`config.mk`:
```
export PLATFORM = asap7
export DESIGN_NAME = uart_rx_frame_ctrl_flat
export DESIGN_NICKNAME = d
export VERILOG_FILES = /design/src/rtl/uart_rx_frame_ctrl_if.sv /design/src/rtl/uart_rx_frame_ctrl.sv /design/src/flat_wrapper.sv
export SDC_FILE = /design/constraint.sdc
export NUM_CORES = 1
export LEC_CHECK = 0
export BUFFER_PORTS_ARGS = -buffer_cell BUFx2_ASAP7_75t_R
export CAP_MARGIN = 20
export CELL_PAD_IN_SITES_DETAIL_PLACEMENT = 1
export CELL_PAD_IN_SITES_GLOBAL_PLACEMENT = 1
export CORE_MARGIN = 2
export CORE_UTILIZATION = 45
export CORNER = BC
export CTS_BUF_LIST = BUFx16f_ASAP7_75t_R
export CTS_CLUSTER_DIAMETER = 10
export DETAILED_ROUTE_END_ITERATION = 10
export GPL_TIMING_DRIVEN = 0
export PLACE_DENSITY_LB_ADDON = 0.1
export SLEW_MARGIN = 40
export SYNTH_ARGS = -nofsm -noshare
export SYNTH_HDL_FRONTEND = slang
export SYNTH_SLANG_ARGS = --single-unit
```
`constraint.sdc`:
```
# times in ps, capacitances in fF
create_clock -name clk -period 1035 [get_ports clk]
set_input_delay 155.25 -clock clk [delete_from_list [all_inputs] [get_ports clk]]
set_output_delay 155.25 -clock clk [all_outputs]
set_load 5 [all_outputs]
```
`src/rtl/uart_rx_frame_ctrl_if.sv`:
```
// Byte-stream and read-side bundle for uart_rx_frame_ctrl.
// slave is the controller's view; master is the UART receiver plus consumer.
interface uart_rx_frame_ctrl_if #(
    parameter int unsigned DEPTH = 16
);
    logic [7:0]               rx_data;
    logic                     rx_done;
    logic [7:0]               rd_data;
    logic                     rd_valid;
    logic                     rd_ready;
    logic                     frame_ok;
    logic                     frame_err;
    logic [1:0]               err_code;
    logic                     busy;
    logic [$clog2(DEPTH):0]   fifo_level;

    modport slave (
        input  rx_data, rx_done, rd_ready,
        output rd_data, rd_valid, frame_ok, frame_err, err_code, busy, fifo_level
    );

    modport master (
        output rx_data, rx_done, rd_ready,
        input  rd_data, rd_valid, frame_ok, frame_err, err_code, busy, fifo_level
    );
endinterface

```
`src/rtl/uart_rx_frame_ctrl.sv`:
```
// Frame parser (A5 LEN payload CSUM) feeding a payload FIFO that only exposes checksum-verified frames.
// Define RX_TIMEOUT_EN to abort a partial frame after TIMEOUT_CYCLES idle clocks (err_code 3).
module uart_rx_frame_ctrl #(
    parameter int unsigned DEPTH          = 16,
    parameter int unsigned TIMEOUT_CYCLES = 52080
) (
    input  logic                 clk,
    input  logic                 rst_n,
    uart_rx_frame_ctrl_if.slave  bus
);
    localparam int unsigned AW = $clog2(DEPTH);

    if (DEPTH < 4 || DEPTH > 64 || (DEPTH & (DEPTH - 1)) != 0 || TIMEOUT_CYCLES < 2) begin : g_cfg_check
        $error("uart_rx_frame_ctrl: DEPTH must be a power of two in 4..64 and TIMEOUT_CYCLES >= 2");
    end

    typedef enum logic [1:0] {
        S_HUNT,
        S_LEN,
        S_PAYLOAD,
        S_CSUM
    } state_t;

    state_t       state_q;
    logic [AW:0]  wp_spec_q;
    logic [AW:0]  wp_com_q;
    logic [AW:0]  rp_q;
    logic [7:0]   rem_q;
    logic [7:0]   csum_q;
    logic         frame_ok_q;
    logic         frame_err_q;
    logic [1:0]   err_code_q;
    logic [7:0]   mem [DEPTH];

    logic [AW:0]  level;
    logic         rd_valid;
    logic         pop;
    logic [8:0]   len_ext;
    logic [8:0]   free_space;

    // Visible occupancy is measured against the committed pointer only.
    assign level      = wp_com_q - rp_q;
    assign rd_valid   = (level != '0);
    assign pop        = rd_valid && bus.rd_ready;
    assign len_ext    = {1'b0, bus.rx_data};
    assign free_space = 9'(DEPTH) - 9'(level);

`ifdef RX_TIMEOUT_EN
    localparam int unsigned TW = $clog2(TIMEOUT_CYCLES);
    logic [TW-1:0] tmo_q;
`endif

    always_ff @(posedge clk or negedge rst_n) begin
        if (!rst_n) begin
            state_q     <= S_HUNT;
            wp_spec_q   <= '0;
            wp_com_q    <= '0;
            rp_q        <= '0;
            rem_q       <= '0;
            csum_q      <= '0;
            frame_ok_q  <= 1'b0;
            frame_err_q <= 1'b0;
            err_code_q  <= 2'd0;
`ifdef RX_TIMEOUT_EN
            tmo_q       <= '0;
`endif
        end else begin
            frame_ok_q  <= 1'b0;
            frame_err_q <= 1'b0;

            if (pop) begin
                rp_q <= rp_q + 1'b1;
            end

            if (bus.rx_done) begin
                unique case (state_q)
                    S_HUNT: begin
                        if (bus.rx_data == 8'hA5) begin
                            state_q <= S_LEN;
                        end
                    end
                    S_LEN: begin
                        if (len_ext > 9'(DEPTH)) begin
                            frame_err_q <= 1'b1;
                            err_code_q  <= 2'd1;
                            state_q     <= S_HUNT;
                        end else if (len_ext > free_space) begin
                            frame_err_q <= 1'b1;
                            err_code_q  <= 2'd2;
                            state_q     <= S_HUNT;
                        end else begin
                            csum_q  <= bus.rx_data;
                            rem_q   <= bus.rx_data;
                            state_q <= (bus.rx_data == 8'd0) ? S_CSUM : S_PAYLOAD;
                        end
                    end
                    S_PAYLOAD: begin
                        wp_spec_q <= wp_spec_q + 1'b1;
                        csum_q    <= csum_q ^ bus.rx_data;
                        rem_q     <= rem_q - 8'd1;
                        if (rem_q == 8'd1) begin
                            state_q <= S_CSUM;
                        end
                    end
                    S_CSUM: begin
                        if (bus.rx_data == csum_q) begin
                            wp_com_q   <= wp_spec_q;
                            frame_ok_q <= 1'b1;
                        end else begin
                            wp_spec_q   <= wp_com_q;
                            frame_err_q <= 1'b1;
                            err_code_q  <= 2'd0;
                        end
                        state_q <= S_HUNT;
                    end
                endcase
            end

`ifdef RX_TIMEOUT_EN
            // Placed after the case so an expiry overrides nothing: it only fires on idle cycles.
            if (state_q == S_HUNT || bus.rx_done) begin
                tmo_q <= '0;
            end else if (tmo_q == TW'(TIMEOUT_CYCLES - 1)) begin
                tmo_q       <= '0;
                wp_spec_q   <= wp_com_q;
                frame_err_q <= 1'b1;
                err_code_q  <= 2'd3;
                state_q     <= S_HUNT;
            end else begin
                tmo_q <= tmo_q + 1'b1;
            end
`endif
        end
    end

    // Payload storage carries no reset; rd_data is gated so it reads 0 when empty.
    always_ff @(posedge clk) begin
        if (state_q == S_PAYLOAD && bus.rx_done) begin
            mem[wp_spec_q[AW-1:0]] <= bus.rx_data;
        end
    end

    assign bus.rd_data    = rd_valid ? mem[rp_q[AW-1:0]] : 8'h00;
    assign bus.rd_valid   = rd_valid;
    assign bus.fifo_level = level;
    assign bus.frame_ok   = frame_ok_q;
    assign bus.frame_err  = frame_err_q;
    assign bus.err_code   = err_code_q;
    assign bus.busy       = (state_q != S_HUNT);

endmodule

```
`src/flat_wrapper.sv`:
```
// flat-port wrapper written by rule: the top's interface ports become plain ports
module uart_rx_frame_ctrl_flat 
#(
    parameter int unsigned DEPTH          = 16,
    parameter int unsigned TIMEOUT_CYCLES = 52080
)
  (clk, rst_n, bus_rx_data, bus_rx_done, bus_rd_ready, bus_rd_data, bus_rd_valid, bus_frame_ok, bus_frame_err, bus_err_code, bus_busy, bus_fifo_level);
  uart_rx_frame_ctrl_if #(.DEPTH(DEPTH)) bus_i ();
  input  logic clk;
  input  logic rst_n;
  input wire logic [$bits(bus_i.rx_data)-1:0] bus_rx_data;
  input wire logic [$bits(bus_i.rx_done)-1:0] bus_rx_done;
  input wire logic [$bits(bus_i.rd_ready)-1:0] bus_rd_ready;
  output wire logic [$bits(bus_i.rd_data)-1:0] bus_rd_data;
  output wire logic [$bits(bus_i.rd_valid)-1:0] bus_rd_valid;
  output wire logic [$bits(bus_i.frame_ok)-1:0] bus_frame_ok;
  output wire logic [$bits(bus_i.frame_err)-1:0] bus_frame_err;
  output wire logic [$bits(bus_i.err_code)-1:0] bus_err_code;
  output wire logic [$bits(bus_i.busy)-1:0] bus_busy;
  output wire logic [$bits(bus_i.fifo_level)-1:0] bus_fifo_level;
  assign bus_i.rx_data = bus_rx_data;
  assign bus_i.rx_done = bus_rx_done;
  assign bus_i.rd_ready = bus_rd_ready;
  assign bus_rd_data = bus_i.rd_data;
  assign bus_rd_valid = bus_i.rd_valid;
  assign bus_frame_ok = bus_i.frame_ok;
  assign bus_frame_err = bus_i.frame_err;
  assign bus_err_code = bus_i.err_code;
  assign bus_busy = bus_i.busy;
  assign bus_fifo_level = bus_i.fifo_level;
  uart_rx_frame_ctrl #(.DEPTH(DEPTH), .TIMEOUT_CYCLES(TIMEOUT_CYCLES)) u_core (.clk(clk), .rst_n(rst_n), .bus(bus_i));
endmodule
```
==> impl_results.md <==
- Worst hold-check path type: flip-flop to flip-flop
- Layout cell share with drive strength beyond 1: 0.265
- Synth warnings: 1
- Max_cap viols: 0
- Non-filler cells, final: 1,246
- Nets: 1,124
- CTS clock-pin slew for the worst setup and hold paths: around 12 ps
- Syn Area/Cell: between 0.1 and 0.15 sq um
- Hold Path Stages: 1
- WS Path Type: flip-flop to output port
- Simple-gate share of the synthesized area: 0.242
- Placed Cells: 1,214
- PortBufs: 28
- CTS root buffer: BUFx16f
- Req. time, crit path: 880 ps
- Cell row count: 62
- Status: finished clean
- H-tree levels: 4
- Unrepaired setup endpoints after global routing: false
- #FFs+latches synth: ~170
- Die ar.: 437 sq um
- Largest net degree at the start of global routing: 38
- DP Wirelength: roughly 2400 um
- Max Clock Freq: approximately 1600 MHz
- Std-Cell Core Area: around 280 sq um
- Fin. max-slew vios: 0
- Slew margin rel.: 0.550
- WL M4: around 250 um
- Area Growth Syn to Fin: 12.0%
- Clk_skew: between 15 and 20 ps
- P per Cell Area: 11,100 mW/mm^2
- Initial drt markers: between 200 and 250
- Actual slew at the worst max-slew pin: ~140 ps
- Startpoint types: flip-flop
- XOR/XNOR share of the synthesized area: 0.0212
- Routed WL: 3380 um
- First drt pass iteration count: 3
- Critical Path Sink Type: output port
- Yosys cell types: 39
- # diodes: 0
- Gate Count Post-Synth: 1,026
- Synth async-reset ratio: 0.224
- GRT Residual Overflow: 0
- Die Ht: between 20 and 25 um
- Origin of the critical flop-to-flop path: u_core.rp_q[0]
- Die width: between 20 and 25 um
- Final TNS setup: 0 ps
- Clock Latency Late Sink: between 50 and 60 ps
- CP Launch Point: u_core.rp_q[0]
- R2R depth: 17
- Vias in the first global route: just under 9,000
- Num CTS Buffers: 17
- Vias after detailed routing: about 9,500
- Initial Util: 0.457
- Post-CTS sizing: 0
- M2 wire length: ~1400 um
- Number of routed nets with antenna violations: 0
- Adder-cell share of the synthesized area: 0.00476
- Reg2reg setup slack: 555 ps
- Vias per Instance: ~7.6
- LEAKAGE: roughly 84 nW
- WP data arrival: approximately 450 ps
- Placer Congestion: around 0.56
- Final worst-path cycle share: 0.588
- Buffers from clock root to sink, at most: 2
- CTS Hold Bufs: 0
- Final setup fails: 0
- Clock sinks: around 170
- IO Pins: 31
- Synthesized area: about 130 sq um
- Routed wl M3: between 1500 and 2000 um
- HP Start: u_core.bus.err_code[1]
- Minimum clock period: about 610 ps
- Remaining DRCs: 0
- Average routed wire per standard cell: 2.71 um
- Main flop type after synthesis: DFFHQNx1
- Worst-path fanout max: 10
- First-pass GRT wire length: 5000 um
- Compound-Gate Fraction of Synth Area: 0.246
- TritonCTS clock tree: done
- Setup bufs post-CTS: 0
- Register area share after synthesis: 0.399
- Overall global routing resource usage: 0.0932
- Peak supply drop: between 0.002 and 0.003 V
- Final Hold Violating Endpoints: 0
- Main combinational cell family by area after synthesis: compound AO/OA/AOI/OAI gates
==> worst max-delay path, cell delays in order, from the launching register on <==
cell	delay, ps
DFFASRHQNx1	46
BUFx2	25
BUFx2	31
INVx1	29
AND2x2	26
FAx1	15
INVx1	13
FAx1	18
INVx1	13
FAx1	51
INVx1	19
AND4x1	29
NAND2x1	10
BUFx2	24
OA21x2	19
BUFx2	19
==> where the power goes <==
| part | switching, W | internal (W) | total [W] |
|---|---|---|---|
| clock | 0.000122 | 0.000178 | 0.000301 |
| combinational | 0.000392 | 0.000373 | 0.000765 |
| sequential | 0.0000912 | 0.000439 | 0.000531 |
| total | 0.000606 | 0.000991 | 0.00160 |
==> cells in the final DEF (no fill, tap or decap), types with 4 or more instances in the layout <==
master and count:
DFFHQNx1 128, BUFx2 97, OAI21x1 8, OA211x2 65, XOR2x2 9, AND2x2 17, NAND2x1 112, TIEHIx1 37
AND4x1 13, XNOR2x2 8, OR3x1 42, AO21x1 133, BUFx16f 19, OA21x2 44, INVx1 107, AOI21x1 18
NOR2x1 110, AO22x1 5, AOI221x1 8, AND3x1 43, BUFx3 10, DFFASRHQNx1 37, OR5x1 4, AO32x1 6
==> per-layer routing <==
| layer | share of wire | vias to the layer above | GRT usage |
|---|---|---|---|
| M7 | 0 | - | 0 |
| M6 | 0 | 0 | 0 |
| M5 | 0.010 | 0 | 0.0156 |
| M4 | 0.075 | 33 | 0.0227 |
| M3 | 0.50 | 409 | 0.193 |
| M2 | 0.41 | 5488 | 0.220 |
| M1 | - | 3572 | - |
==> state kept, by name, indices dropped and copies added, names as in the netlist <==
name	count
u_core.wp_spec_q	5
u_core.state_q	2
u_core.wp_com_q	5
u_core.bus.frame_ok	1
u_core.mem	128
u_core.rp_q	5
u_core.rem_q	8
u_core.csum_q	8
u_core.bus.err_code	2
u_core.bus.frame_err	1
==> cell type report <==
cell class | instances | area (sq um)
flip-flops and latches | 165 | 51.4
multi-input cells | 670 | 66.3
inverters | 108 | 4.77
tie cells | 37 | 1.62
clock buffers | 19 | 6.09
repair buffers | 28 | 2.04
clock inverters | 13 | 2.17
well taps | 124 | 3.62
plain buffers | 82 | 6.31
fillers | 1947 | 138
==> logic make-up (layout without fill, tap and decap cells) <==
logic type	Yosys count	in the layout
flip-flops	165	165
buffers and inverters	190	250
XOR/XNOR	17	17
AND/OR/NAND/NOR	351	351
AO/OA/AOI/OAI	299	299
adder cells (fa/ha/maj)	3	3
other	1	37
==> synth_stat cells, types with 9 or more instances <==
library cell | count | area, sq um
XOR2x2 | 9 | 1.44
AO21x1 | 133 | 11.6
BUFx3 | 10 | 0.875
NAND2x1 | 112 | 9.80
AND4x1 | 13 | 1.33
OA21x2 | 44 | 4.49
AND2x2 | 17 | 1.49
OR3x1 | 42 | 3.67
BUFx2 | 69 | 5.03
DFFHQNx1 | 128 | 37.3
AOI21x1 | 18 | 2.10
DFFASRHQNx1 | 37 | 14.0
OA211x2 | 65 | 7.58
AND3x1 | 43 | 3.76
NOR2x1 | 110 | 9.62
INVx1 | 107 | 4.68
==> stage by stage <==
stage                     hold slack (ps)  instance area (sq um)  setup slack [ps]  power [W]   util
after floorplan                      37.3                    130               482    0.00117      -
after global placement               39.0                    136               490    0.00129  0.482
after detailed placement             39.0                    136               487    0.00130  0.482
after CTS                            39.8                    144               429    0.00160  0.511
after global routing                 41.4                    144               409    0.00164  0.511
final                                39.9                    144               426    0.00160  0.511
==> path summary, 6_finish.rpt <==
check | endpoint
setup / recovery | bus_rd_data[5]
hold / removal | u_core.bus.err_code[1]
setup reg to reg | u_core.rem_q[0]
hold reg to reg | u_core.bus.err_code[1]
max in group asynchronous | u_core.csum_q[6]
min in group asynchronous | u_core.wp_com_q[3]
No activity file was read; power rests on OpenSTA's default activity.
